===== src/rtl/axis_packet_arbiter.sv =====
// rtl/axis_packet_arbiter.sv - round-robin packet arbiter merging N AXI-Stream inputs onto one registered output
module axis_packet_arbiter #(
    parameter int N_INPUTS   = 4,
    parameter int AXIS_BYTES = 1
) (
    input  logic                             clk,
    input  logic                             sresetn,
    input  logic [N_INPUTS-1:0]              axis_i_tvalid,
    output logic [N_INPUTS-1:0]              axis_i_tready,
    input  logic [N_INPUTS-1:0]              axis_i_tlast,
    input  logic [N_INPUTS*AXIS_BYTES*8-1:0] axis_i_tdata,
    output logic                             axis_o_tvalid,
    input  logic                             axis_o_tready,
    output logic                             axis_o_tlast,
    output logic [AXIS_BYTES*8-1:0]          axis_o_tdata,
    output logic [$clog2(N_INPUTS)-1:0]      grant_id,
    output logic                             grant_active
);
    localparam int GRANT_WIDTH = $clog2(N_INPUTS);
    localparam int DW          = AXIS_BYTES * 8;
    localparam logic [GRANT_WIDTH:0]   N_VAL  = (GRANT_WIDTH+1)'(N_INPUTS);
    localparam logic [GRANT_WIDTH-1:0] G_LAST = GRANT_WIDTH'(N_INPUTS - 1);
    localparam logic [GRANT_WIDTH-1:0] G_ONE  = GRANT_WIDTH'(1);

    typedef enum logic {S_IDLE, S_ACTIVE} state_t;

    state_t                   r_state;
    state_t                   w_state_nxt;
    logic [1:0]               r_rst_sync;
    logic                     w_rst_n;
    logic [GRANT_WIDTH-1:0]   r_grant;
    logic [GRANT_WIDTH-1:0]   r_rr_ptr;
    logic                     r_o_tvalid;
    logic                     r_o_tlast;
    logic [DW-1:0]            r_o_tdata;
    logic [N_INPUTS-1:0]      w_vld_rot;
    logic [GRANT_WIDTH-1:0]   w_offset;
    logic [GRANT_WIDTH:0]     w_sum;
    logic [GRANT_WIDTH-1:0]   w_pick;
    logic                     w_gnt_valid;
    logic                     w_gnt_last;
    logic [DW-1:0]            w_gnt_data;
    logic                     w_out_free;
    logic                     w_accept;
    logic [N_INPUTS-1:0]      w_ready;

    // Reset asserts asynchronously but releases two edges after sresetn rises.
    always_ff @(posedge clk or negedge sresetn) begin
        if (!sresetn) begin
            r_rst_sync <= 2'b00;
        end else begin
            r_rst_sync <= {r_rst_sync[0], 1'b1};
        end
    end
    assign w_rst_n = r_rst_sync[1];

    // Rotate requests so bit 0 is the rr_ptr input; first set bit is the winner offset.
    assign w_vld_rot = N_INPUTS'({axis_i_tvalid, axis_i_tvalid} >> r_rr_ptr);

    always_comb begin
        w_offset = '0;
        for (int i = N_INPUTS - 1; i >= 0; i--) begin
            if (w_vld_rot[i]) begin
                w_offset = GRANT_WIDTH'(i);
            end
        end
    end

    assign w_sum  = {1'b0, r_rr_ptr} + {1'b0, w_offset};
    assign w_pick = GRANT_WIDTH'((w_sum >= N_VAL) ? (w_sum - N_VAL) : w_sum);

    always_comb begin
        w_gnt_valid = 1'b0;
        w_gnt_last  = 1'b0;
        w_gnt_data  = '0;
        for (int i = 0; i < N_INPUTS; i++) begin
            if (r_grant == GRANT_WIDTH'(i)) begin
                w_gnt_valid = axis_i_tvalid[i];
                w_gnt_last  = axis_i_tlast[i];
                w_gnt_data  = axis_i_tdata[i*DW +: DW];
            end
        end
    end

    assign w_out_free = !r_o_tvalid || axis_o_tready;

    always_comb begin
        w_state_nxt = r_state;
        w_ready     = '0;
        w_accept    = 1'b0;
        case (r_state)
            S_IDLE: begin
                if (|axis_i_tvalid) begin
                    w_state_nxt = S_ACTIVE;
                end
            end
            S_ACTIVE: begin
                for (int i = 0; i < N_INPUTS; i++) begin
                    if (r_grant == GRANT_WIDTH'(i)) begin
                        w_ready[i] = w_out_free;
                    end
                end
                w_accept = w_gnt_valid && w_out_free;
                if (w_accept && w_gnt_last) begin
                    w_state_nxt = S_IDLE;
                end
            end
            default: w_state_nxt = S_IDLE;
        endcase
    end

    always_ff @(posedge clk or negedge w_rst_n) begin
        if (!w_rst_n) begin
            r_state    <= S_IDLE;
            r_grant    <= '0;
            r_rr_ptr   <= '0;
            r_o_tvalid <= 1'b0;
            r_o_tlast  <= 1'b0;
            r_o_tdata  <= '0;
        end else begin
            r_state <= w_state_nxt;
            if (r_state == S_IDLE && |axis_i_tvalid) begin
                r_grant <= w_pick;
            end
            if (w_accept && w_gnt_last) begin
                r_rr_ptr <= (r_grant == G_LAST) ? '0 : r_grant + G_ONE;
            end
            if (w_accept) begin
                r_o_tvalid <= 1'b1;
                r_o_tlast  <= w_gnt_last;
                r_o_tdata  <= w_gnt_data;
            end else if (axis_o_tready) begin
                r_o_tvalid <= 1'b0;
            end
        end
    end

    assign axis_i_tready = w_ready;
    assign axis_o_tvalid = r_o_tvalid;
    assign axis_o_tlast  = r_o_tlast;
    assign axis_o_tdata  = r_o_tdata;
    assign grant_id      = r_grant;
    assign grant_active  = (r_state == S_ACTIVE);

endmodule


===== config.mk =====
export PLATFORM = ihp-sg13g2
export DESIGN_NAME = axis_packet_arbiter
export DESIGN_NICKNAME = d
export VERILOG_FILES = /design/src/rtl/axis_packet_arbiter.sv
export SDC_FILE = /design/constraint.sdc
export NUM_CORES = 1
export LEC_CHECK = 0
export BUFFER_PORTS_ARGS = -buffer_cell sg13g2_buf_2
export CORE_AREA = 18 18 81 84
export CTS_BUF_LIST = sg13g2_buf_8
export DETAILED_ROUTE_END_ITERATION = 10
export DIE_AREA = 0 0 99 102
export GPL_ROUTABILITY_DRIVEN = 0
export PLACE_DENSITY = 0.8
export REMOVE_ABC_BUFFERS = 1
export SLEW_MARGIN = 20
export SYNTH_ARGS = -nofsm -noshare
export SYNTH_HDL_FRONTEND = slang
export SYNTH_SLANG_ARGS = --single-unit

===== constraint.sdc =====
create_clock -name clk -period 2.8 [get_ports clk]
set_input_delay 0.42 -clock clk [delete_from_list [all_inputs] [get_ports clk]]
set_output_delay 0.42 -clock clk [all_outputs]
set_load 0.02 [all_outputs]

==> reports/summary.txt, run 1 <==
Flop pwr share = 0.410
Ant. Diodes = 0
Max Clk Rate = 671.4 MHz
DRC = 0
type of origin of the critical path = flip-flop
antenna violations before repair = 0
max_cap viols = 0
XOR/XNOR share of the synthesized area = 0.008065
height of the die = 102 um
Most common cell on crit path = buf_1
sw frac = 0.2866
Clk network pwr share = 0.155
area fraction in and, or, nand and nor cells after synthesis = 0.1169
Mapped Cells = 81
starting density of the core = 0.4489
Final Setup Violations = 0
max-fanout violation count = 0
via/cell ratio = 5.745
Worst R2R Start = grant_id[1]
hold_buf cts = 0
fin worst setup slack = 1.311 ns
Crit Path Class = reg -> out
mux cell area share after synthesis = 0.3125
buffers added on ports = 59
Psw = 373.8 uW
1st-pass router iterations = 4
worst slew pin tran = 0.2503 ns
slowest cell delay on critical path = 0.26 ns
slowest CP cell = dfrbpq_1
most common cell in the netlist = dfrbpq_1
largest net degree at the start of global routing = 9
clk root buf = buf_8
# Taps = 0
Top Usage Layer GRT = Metal2
clk_skew = 0.002740 ns
origin of the worst setup path = grant_id[1]
RSZ-0062 raised after global routing = no
NumNets Final = 191
site row count = 17
hold path startpoint = r_rst_sync[0]
Post-CTS Setup Bufs = 0
vias in the first global route = 915
Final Util = 0.6109
core area = 4010 um2
Sink Count = 17
GRT Metal4 Usage = 0
max-slew violation count = 0
Fillers = 215
Die Wd = 99 um
CTS tree = built
main combinational cell family by area after synthesis = multiplexers
Final Hold Viols = 0
H-Tree Level Count = 2
first-pass GRT wire length = 6.883 mm
area occupied by multi-input gates = 874.5 um2
Final ANT Viol Nets = 0
Hold Path Class = reg -> reg
total CTS buffers = 5
via count = 856
Area contributors post-synth = dfrbpq_1 46%, mux4_1 21%, mux2_1 10%
final WL = 4.382 mm
Clock Tree Buf Depth = 2
P&R area growth vs syn = 36.09%
GRT Residual Overflow = 0
Worst Path Required = 2.38 ns
synthesis-stage register bit count = 17
Place WS = 1.380 ns
Seq/Total Area, Yosys = 0.4627
post-synth top area share = 0.4627
clock period minus worst slack = 1.489 ns
Crit. End Element = output port
most frequent cells after synthesis = 17 x dfrbpq_1, 10 x mux2_1, 10 x mux4_1, 6 x nor2_1
Compound-Gate Fraction of Synth Area = 0.04837
All-Layer GR Usage = 0.06425
# resized after CTS = 0
outcome = completed
combinational share of power = 0.435
Worst EP arrival = 1.07 ns
total power = 1.304 mW
DRT iter0 DRCs = 76
yosys warns = 1
Final period util = 0.5320
pwr/cell area = 532.6 nW/um2
setup_tns = 0 ns
worst skew pair latency = 0.14 ns
Routed wire per std cell = 29.41 um
sequential cell area = 832.8 um2
P_leak = 115.2 nW
dpl hpwl = 3.727 mm
synthesized area = 1800 um2
worst-path cell chain = buf_1 > buf_1 > and2_1 > buf_2
syn_area_per_cell = 22.22 um2
grt Metal2 use = 0.1815
Peak VDD IR = 3.655 mV
Metal3 Usage GRT = 0.08547
crit path max fanout = 8
Pint = 930.5 uW
distinct cell type count after synthesis = 24
area leader, netlist = dfrbpq_1
I/O pins = 60
Slew HR = 0.9002
die area = 10100 um2
Main synth FF type = dfrbpq_1
share of cells above drive strength 1 = 0.4362
clock slew at reported path FFs = 0.02 ns
cells by family (layout without fill, tap and decap cells):
family | count (synthesis) | after routing
muxes | 20 | 20
buffers and inverters | 9 | 77
other | 1 | 1
xor gates and xnor gates | 1 | 1
and+or+nand+nor | 24 | 24
AOI/OAI and AO/OA | 9 | 9
DFF | 17 | 17
power groups by stage:
stage / combinational [mW] / clock [mW] / sequential, mW
finish: 0.567 / 0.202 / 0.535
global route: 0.609 / 0.216 / 0.546
CTS: 0.572 / 0.206 / 0.536
detailed placement: 0.567 / 0 / 0.539
global placement: 0.555 / 0 / 0.532
floorplan: 0.318 / 0 / 0.610
layer usage:
metal	routed length, um	share of wire
Metal5	0	0
Metal4	70	0.016
Metal2	2637	0.60
Metal3	1674	0.38
worst max-delay path: cells and delay by family (launching register included):
family,cells,cell delay [ns]
buf+inv,3,0.54
simple gates,1,0.14
flops,1,0.26
stage by stage:
stage,hold slack (ns),std cells,cell area [um2]
floorplan,0.1836,76,1736
global placement,0.1868,141,2315
detailed placement,0.1863,141,2315
CTS,0.1945,149,2449
global route,0.1954,149,2449
finish,0.1929,149,2449
worst paths after layout:
path / end / slack [ns] / depth (start not counted)
hold reg to reg: r_rst_sync[1] / 0.19 / 0
setup / recovery: axis_i_tready[3] / 1.31 / 4
max in group asynchronous: grant_id[1] / 2.05 / 1
hold / removal: r_rst_sync[1] / 0.19 / 0
setup reg to reg: r_rr_ptr[0] / 1.48 / 5
min in group asynchronous: axis_o_tdata[6] / 0.45 / 0
layout make-up:
class	instances	share of cell area
Clock buffer	5	0.04815
Clock inverter	3	0.006667
Inverter	4	0.008889
Multi-Input combinational cell	54	0.3570
Sequential cell	17	0.3400
Tie cell	1	0.002963
Timing Repair Buffer	65	0.2363
cell usage in the layout (no fill, tap or decap), types with 2 or more instances in the layout:
cell       n
buf_2     59
dfrbpq_1  17
mux4_1    10
mux2_1    10
inv_1      7
nor2_1     6
buf_1      6
buf_8      5
nor3_1     4
a21oi_1    4
nand2b_1   3
nand2_1    3
o21ai_1    3
and2_1     2
nor2b_1    2
sequential cells by signal, summed over array words and instances, names as in the netlist:
signal and cells:
grant_active 1, r_rst_sync 2, r_rr_ptr 2, grant_id 2, axis_o_tdata 8, axis_o_tlast 1, axis_o_tvalid 1
No activity file was read; power rests on OpenSTA's default activity.
==> inputs of run 2 (changes only) <==
--- a/config.mk
+++ b/config.mk
@@ -6,12 +6,11 @@
 export NUM_CORES = 1
 export LEC_CHECK = 0
 export BUFFER_PORTS_ARGS = -buffer_cell sg13g2_buf_2
-export CORE_AREA = 18 18 81 84
+export CORE_UTILIZATION = 43
 export CTS_BUF_LIST = sg13g2_buf_8
 export DETAILED_ROUTE_END_ITERATION = 10
-export DIE_AREA = 0 0 99 102
 export GPL_ROUTABILITY_DRIVEN = 0
-export PLACE_DENSITY = 0.8
+export PLACE_DENSITY = 0.78
 export REMOVE_ABC_BUFFERS = 1
 export SLEW_MARGIN = 20
 export SYNTH_ARGS = -nofsm -noshare
==> constraint.sdc (replaced) <==
create_clock -name clk -period 1.2 [get_ports clk]
set_input_delay 0.18 -clock clk [delete_from_list [all_inputs] [get_ports clk]]
set_output_delay 0.18 -clock clk [all_outputs]
set_load 0.02 [all_outputs]
==> run 2 against run 1 <==
  * First-iteration DRC count grew 12%
  * Design area grew 1.4%
  * Clock power grew 140%
  * Via count grew 0.47%
  * Register-to-register slack lost 1.3 ns
  * Largest cell class unchanged
==> reports/summary.txt, run 2 (synthesis results as in run 1) <==
Fillers = 195 (-9.3%)
Clock Tree Buf Depth = 2 (unchanged)
Min Hold Slack = 0.1981 ns (+0.005205 ns)
Place WS = 0.09993 ns (-1.280 ns)
vias in the first global route = 944 (+3.2%)
final WL = 4.441 mm (+1.3%)
H-Tree Level Count = 2 (unchanged)
Final ANT Viol Nets = 0 (unchanged)
core area = 3890 um2 (-3.0%)
P&R area growth vs syn = 38.00%
fin worst setup slack = 0.09825 ns (-1.212 ns)
max-slew violation count = 0 (unchanged)
commonest non-fill, non-tap cells in the layout = 62 x buf_2, 17 x dfrbpq_1, 10 x mux4_1, 10 x mux2_1, 7 x inv_1
NumNets Final = 194 (+1.6%)
GRT Residual Overflow = 0 (unchanged)
type of origin of the critical path = flip-flop
slowest cell delay on critical path = 0.21 ns (-0.05 ns)
combinational share of power = 0.445 (+0.010)
worst skew pair latency = 0.14 ns (about the same)
worst-path cell chain = buf_2 > inv_1 > nor2_1 > and2_1 > buf_2
Crit Path Class = reg -> out
area occupied by multi-input gates = 874.5 um2 (unchanged)
via count = 860 (+0.47%)
dpl hpwl = 3.738 mm (+0.31%)
Max Clk Rate = 907.6 MHz
Worst R2R Start = grant_id[0]
max_cap viols = 0 (unchanged)
# Taps = 0 (unchanged)
slowest CP cell = dfrbpq_1
crit path max fanout = 8 (unchanged)
Psw = 875.6 uW (+130%)
antenna violations before repair = 0 (unchanged)
# resized after CTS = 0 (unchanged)
max reg flops = 8 (unchanged)
Final Setup Violations = 0 (unchanged)
Placement Cell Area = 2350 um2 (+1.5%)
total CTS buffers = 5 (unchanged)
clk root buf = buf_8
Peak VDD IR = 4.517 mV (+24%)
CTS tree = built
Pint = 2.200 mW (+140%)
most common cell after layout, fill and taps aside = buf_2
RSZ-0062 raised after global routing = no
die area = 9939 um2 (-1.6%)
Slew HR = 0.9106 (+0.01046)
Flop pwr share = 0.400 (-0.010)
via/cell ratio = 5.658 (-1.5%)
total power = 3.076 mW (+140%)
outcome = completed
origin of the worst setup path = grant_id[0]
1st-pass router iterations = 4 (unchanged)
Clk network pwr share = 0.154 (about the same)
Worst EP arrival = 0.92 ns (-0.15 ns)
first-pass GRT wire length = 6.782 mm (-1.5%)
sw frac = 0.2847 (-0.001923)
buffers added on ports = 59 (unchanged)
Sink Count = 17 (unchanged)
Final period util = 0.9181
DRT iter0 DRCs = 85 (+12%)
Die Wd = 99.70 um (+0.70%)
post-route cell area = 2484 um2 (+1.4%)
All-Layer GR Usage = 0.06460 (+0.0003494)
clock period minus worst slack = 1.102 ns
clock slew at reported path FFs = 0.02 ns (about the same)
share of cells above drive strength 1 = 0.4539 (+0.01771)
hold_buf cts = 0 (unchanged)
DRC = 0 (unchanged)
Hold Path Class = reg -> reg
Routed wire per std cell = 29.22 um (-0.65%)
height of the die = 99.70 um (-2.3%)
I/O pins = 60 (unchanged)
sequential cell area = 832.8 um2 (unchanged)
Final Hold Viols = 0 (unchanged)
starting density of the core = 0.4627 (+0.01382)
Most common cell on crit path = buf_2
Worst Path Required = 1.02 ns (-1.36 ns)
setup_tns = 0 ns (unchanged)
Post-CTS Setup Bufs = 0 (unchanged)
clk_skew = 0.003388 ns (+0.0006487 ns)
hold path startpoint = r_rst_sync[0]
P_leak = 108.4 nW (-5.9%)
Ant. Diodes = 0 (unchanged)
site row count = 16 (-1)
max-fanout violation count = 0 (unchanged)
largest net degree at the start of global routing = 9 (unchanged)
Crit. End Element = output port
worst slew pin tran = 0.2240 ns (-0.02623 ns)
pwr/cell area = 1238 nW/um2 (+130%)
run 2: changes by cell type in the layout (fill, tap and decap cells not counted):
| cell | delta |
|---|---|
| buf_1 | -1 |
| buf_2 | +3 |
| buf_4 | +1 |
run 2: critical path, delay by kind of cell, from the launching register on:
kind | cells | cell delay, ns
buffers and inverters | 3 | 0.41
AND/OR/NAND/NOR | 2 | 0.16
flip-flops | 1 | 0.21
run 2: power groups by stage:
stage / combinational, mW / clock (mW) / sequential, mW
after global routing: 1.47 / 0.503 / 1.26
after floorplan: 0.742 / 0 / 1.42
after CTS: 1.38 / 0.480 / 1.23
after global placement: 1.34 / 0 / 1.24
final: 1.37 / 0.475 / 1.23
after detailed placement: 1.38 / 0 / 1.23
run 2: layout make-up:
class | instances | share of cell area
Clock inverter | 3 | 0.006574
Sequential cell | 17 | 0.3353
Inverter | 4 | 0.008766
Timing Repair Buffer | 68 | 0.2469
Tie cell | 1 | 0.002922
Clock buffer | 5 | 0.04748
Multi-Input combinational cell | 54 | 0.3521
run 2: metrics by stage:
stage,cells,util
after CTS,152,0.6385
after global placement,144,0.6040
final,152,0.6385
after detailed placement,144,0.6040
after global routing,152,0.6385
after floorplan,76,-
run 2: per-layer routing:
layer	routed length, um	GRT usage	vias to the layer above	share of wire
Metal5	0	0	-	0
Metal3	1954	0.09387	8	0.44
Metal4	32	0	0	0.0072
Metal1	-	-	459	-
Metal2	2454	0.1748	393	0.55
run 2: final timing paths:
kind	cells past startpoint	slack [ns]	to
hold / removal	0	0.20	r_rst_sync[1]
setup / recovery	5	0.1	axis_i_tready[3]
setup reg to reg	4	0.14	axis_o_tdata[2]
min in group asynchronous	1	0.21	r_rst_sync[0]
max in group asynchronous	1	0.53	axis_o_tdata[1]
hold reg to reg	0	0.20	r_rst_sync[1]
==> inputs of run 3 (changes only) <==
--- a/config.mk
+++ b/config.mk
@@ -12,6 +12,7 @@
 export GPL_ROUTABILITY_DRIVEN = 0
 export PLACE_DENSITY = 0.78
 export REMOVE_ABC_BUFFERS = 1
+export SETUP_SLACK_MARGIN = 0.4
 export SLEW_MARGIN = 20
 export SYNTH_ARGS = -nofsm -noshare
 export SYNTH_HDL_FRONTEND = slang
==> run 3 against run 2 <==
  * Register-to-register slack better by 0.09 ns
  * Clock-buffer cell count unchanged
  * Combinational power increased by 33%
  * Worst setup slack improved by 0.13 ns
  * Final cell count increased by 3.9%
  * Die area unchanged
  * Non-clock buffer count up 6
  * Total power rose by 16%
  * Worst hold slack barely moved
  * Largest cell class unchanged
  * Largest power group unchanged
  * Highest routed layer unchanged
==> reports/summary.txt, run 3 (synthesis results as in run 1) <==
height of the die = 99.70 um (unchanged)
P_leak = 98.08 nW (-9.6%)
clk_skew = 0.002990 ns (-0.0003986 ns)
core area = 3890 um2 (unchanged)
via count = 895 (+4.1%)
max-fanout violation count = 0 (unchanged)
total CTS buffers = 5 (unchanged)
Final Util = 0.7201 (+0.08162)
crit path max fanout = 4 (-4)
largest net degree at the start of global routing = 9 (unchanged)
fin worst setup slack = 0.2286 ns (+0.1304 ns)
worst-path cell chain = mux4_1 > nand3_1 > buf_4 > nor2b_2 > mux2_1
slowest cell delay on critical path = 0.20 ns (about the same)
RSZ-0062 raised after global routing = yes
Clock Tree Buf Depth = 2 (unchanged)
P&R area growth vs syn = 55.64%
hold_buf cts = 0 (unchanged)
CTS tree = built
placed insts = 144 (unchanged)
Worst Path Required = 1.22 ns (+0.20 ns)
Final Hold Viols = 0 (unchanged)
most common cell after layout, fill and taps aside = buf_2
WL Metal2 = 2.804 mm (+14%)
Place WS = 0.09993 ns (unchanged)
Hold Path Class = reg -> reg
1st-pass router iterations = 4 (unchanged)
clock slew at reported path FFs = 0.03 ns (about the same)
Ant. Diodes = 0 (unchanged)
Worst EP arrival = 0.99 ns (+0.07 ns)
Max Clk Rate = 1029 MHz (+13%)
commonest non-fill, non-tap cells in the layout = 60 x buf_2, 12 x dfrbpq_1, 10 x mux4_1, 10 x mux2_1, 9 x buf_8
DRT iter0 DRCs = 103 (+21%)
via/cell ratio = 5.665 (+0.12%)
slowest CP cell = dfrbpq_2
Slew HR = 0.9097 (-0.0009550)
All-Layer GR Usage = 0.06806 (+0.003462)
first-pass GRT wire length = 7.099 mm (+4.7%)
Die Wd = 99.70 um (unchanged)
routed length on Metal4 = 51 um (+59%)
max-slew violation count = 0 (unchanged)
Min Hold Slack = 0.1979 ns (-0.0002570 ns)
die area = 9939 um2 (unchanged)
worst skew pair latency = 0.14 ns (about the same)
final std cells w/o fill = 158 (+3.9%)
antenna violations before repair = 0 (unchanged)
NumNets Final = 200 (+3.1%)
buffers added on ports = 59 (unchanged)
max reg flops = 8 (unchanged)
clock period minus worst slack = 0.9714 ns (-0.1304 ns)
Crit. End Element = flip-flop
pwr/cell area = 1269 nW/um2 (+2.5%)
H-Tree Level Count = 2 (unchanged)
type of origin of the critical path = flip-flop
DRC = 0 (unchanged)
final WL = 4.814 mm (+8.4%)
worst slew pin tran = 0.2264 ns (+0.002394 ns)
vias in the first global route = 968 (+2.5%)
outcome = completed
Final Setup Violations = 0 (unchanged)
clk root buf = buf_8
Crit Path Class = reg -> reg
Peak VDD IR = 15.56 mV (+240%)
Sink Count = 17 (unchanged)
post-route cell area = 2801 um2 (+13%)
dpl hpwl = 3.738 mm (unchanged)
Metal3 WL post-DR = 1.958 mm (+0.20%)
site row count = 16 (unchanged)
share of cells above drive strength 1 = 0.5823 (+0.1283)
Routed wire per std cell = 30.47 um (+4.3%)
Final period util = 0.8095 (-0.1087)
Fillers = 165 (-15%)
I/O pins = 60 (unchanged)
max_cap viols = 0 (unchanged)
# Taps = 0 (unchanged)
GRT Residual Overflow = 0 (unchanged)
starting density of the core = 0.4627 (unchanged)
Final ANT Viol Nets = 0 (unchanged)
Placement Cell Area = 2350 um2 (unchanged)
[run 3: worst max-delay path: cells and delay by family, from the launching register on]
kind | cells | cell delay (ns)
buffers and inverters | 1 | 0.11
multiplexers | 2 | 0.37
AND/OR/NAND/NOR | 2 | 0.18
flip-flops | 1 | 0.20
[run 3: power by group]
part	switching [mW]	internal [mW]	total, mW
combinational	0.706	1.11	1.82
clock	0.160	0.314	0.474
sequential	0.134	1.13	1.26
total	1.00	2.55	3.55
[run 3: timing repair]
item,in CTS,in global routing
pin swaps,3,5
gates resized for setup,27,11
setup buffers,6,0
endpoints found under the setup margin,20,19
[run 3: per-stage QoR]
| step | total power, mW | TNS, ns |
|---|---|---|
| after CTS | 3.476 | 0 |
| after global placement | 2.579 | 0 |
| after floorplan | 2.165 | -3.786 |
| after global routing | 3.713 | 0 |
| after detailed placement | 2.612 | 0 |
| final | 3.554 | 0 |
[run 3: area by class of cell]
type / instances / area (um2) / area share
inverters: 4 / 34.47 / 0.01231
multi-input cells: 54 / 929.0 / 0.3316
flip-flops and latches: 17 / 841.9 / 0.3005
clock inverters: 3 / 16.33 / 0.005829
tie cells: 1 / 7.258 / 0.002591
repair buffers: 74 / 854.6 / 0.3051
clock buffers: 5 / 117.9 / 0.04210
[run 3: path summary, 6_finish.rpt]
| check | start | cells after the start | endpoint | slack, ns |
|---|---|---|---|---|
| min in group asynchronous | sresetn | 1 | r_rst_sync[0] | 0.21 |
| worst max-delay path | grant_id[0] | 5 | r_rr_ptr[0] | 0.23 |
| max in group asynchronous | r_rst_sync[1] | 1 | axis_o_tdata[1] | 0.52 |
| worst min register to register | r_rst_sync[0] | 0 | r_rst_sync[1] | 0.20 |
| worst max register to register | grant_id[0] | 5 | r_rr_ptr[0] | 0.23 |
| worst min-delay path | r_rst_sync[0] | 0 | r_rst_sync[1] | 0.20 |
[run 3: metal layers]
metal | track usage | share of wire | vias to the layer above
Metal1 | - | - | 472
Metal2 | 0.1888 | 0.58 | 411
Metal3 | 0.09538 | 0.41 | 12
Metal4 | 0 | 0.011 | 0
Metal5 | 0 | 0 | -
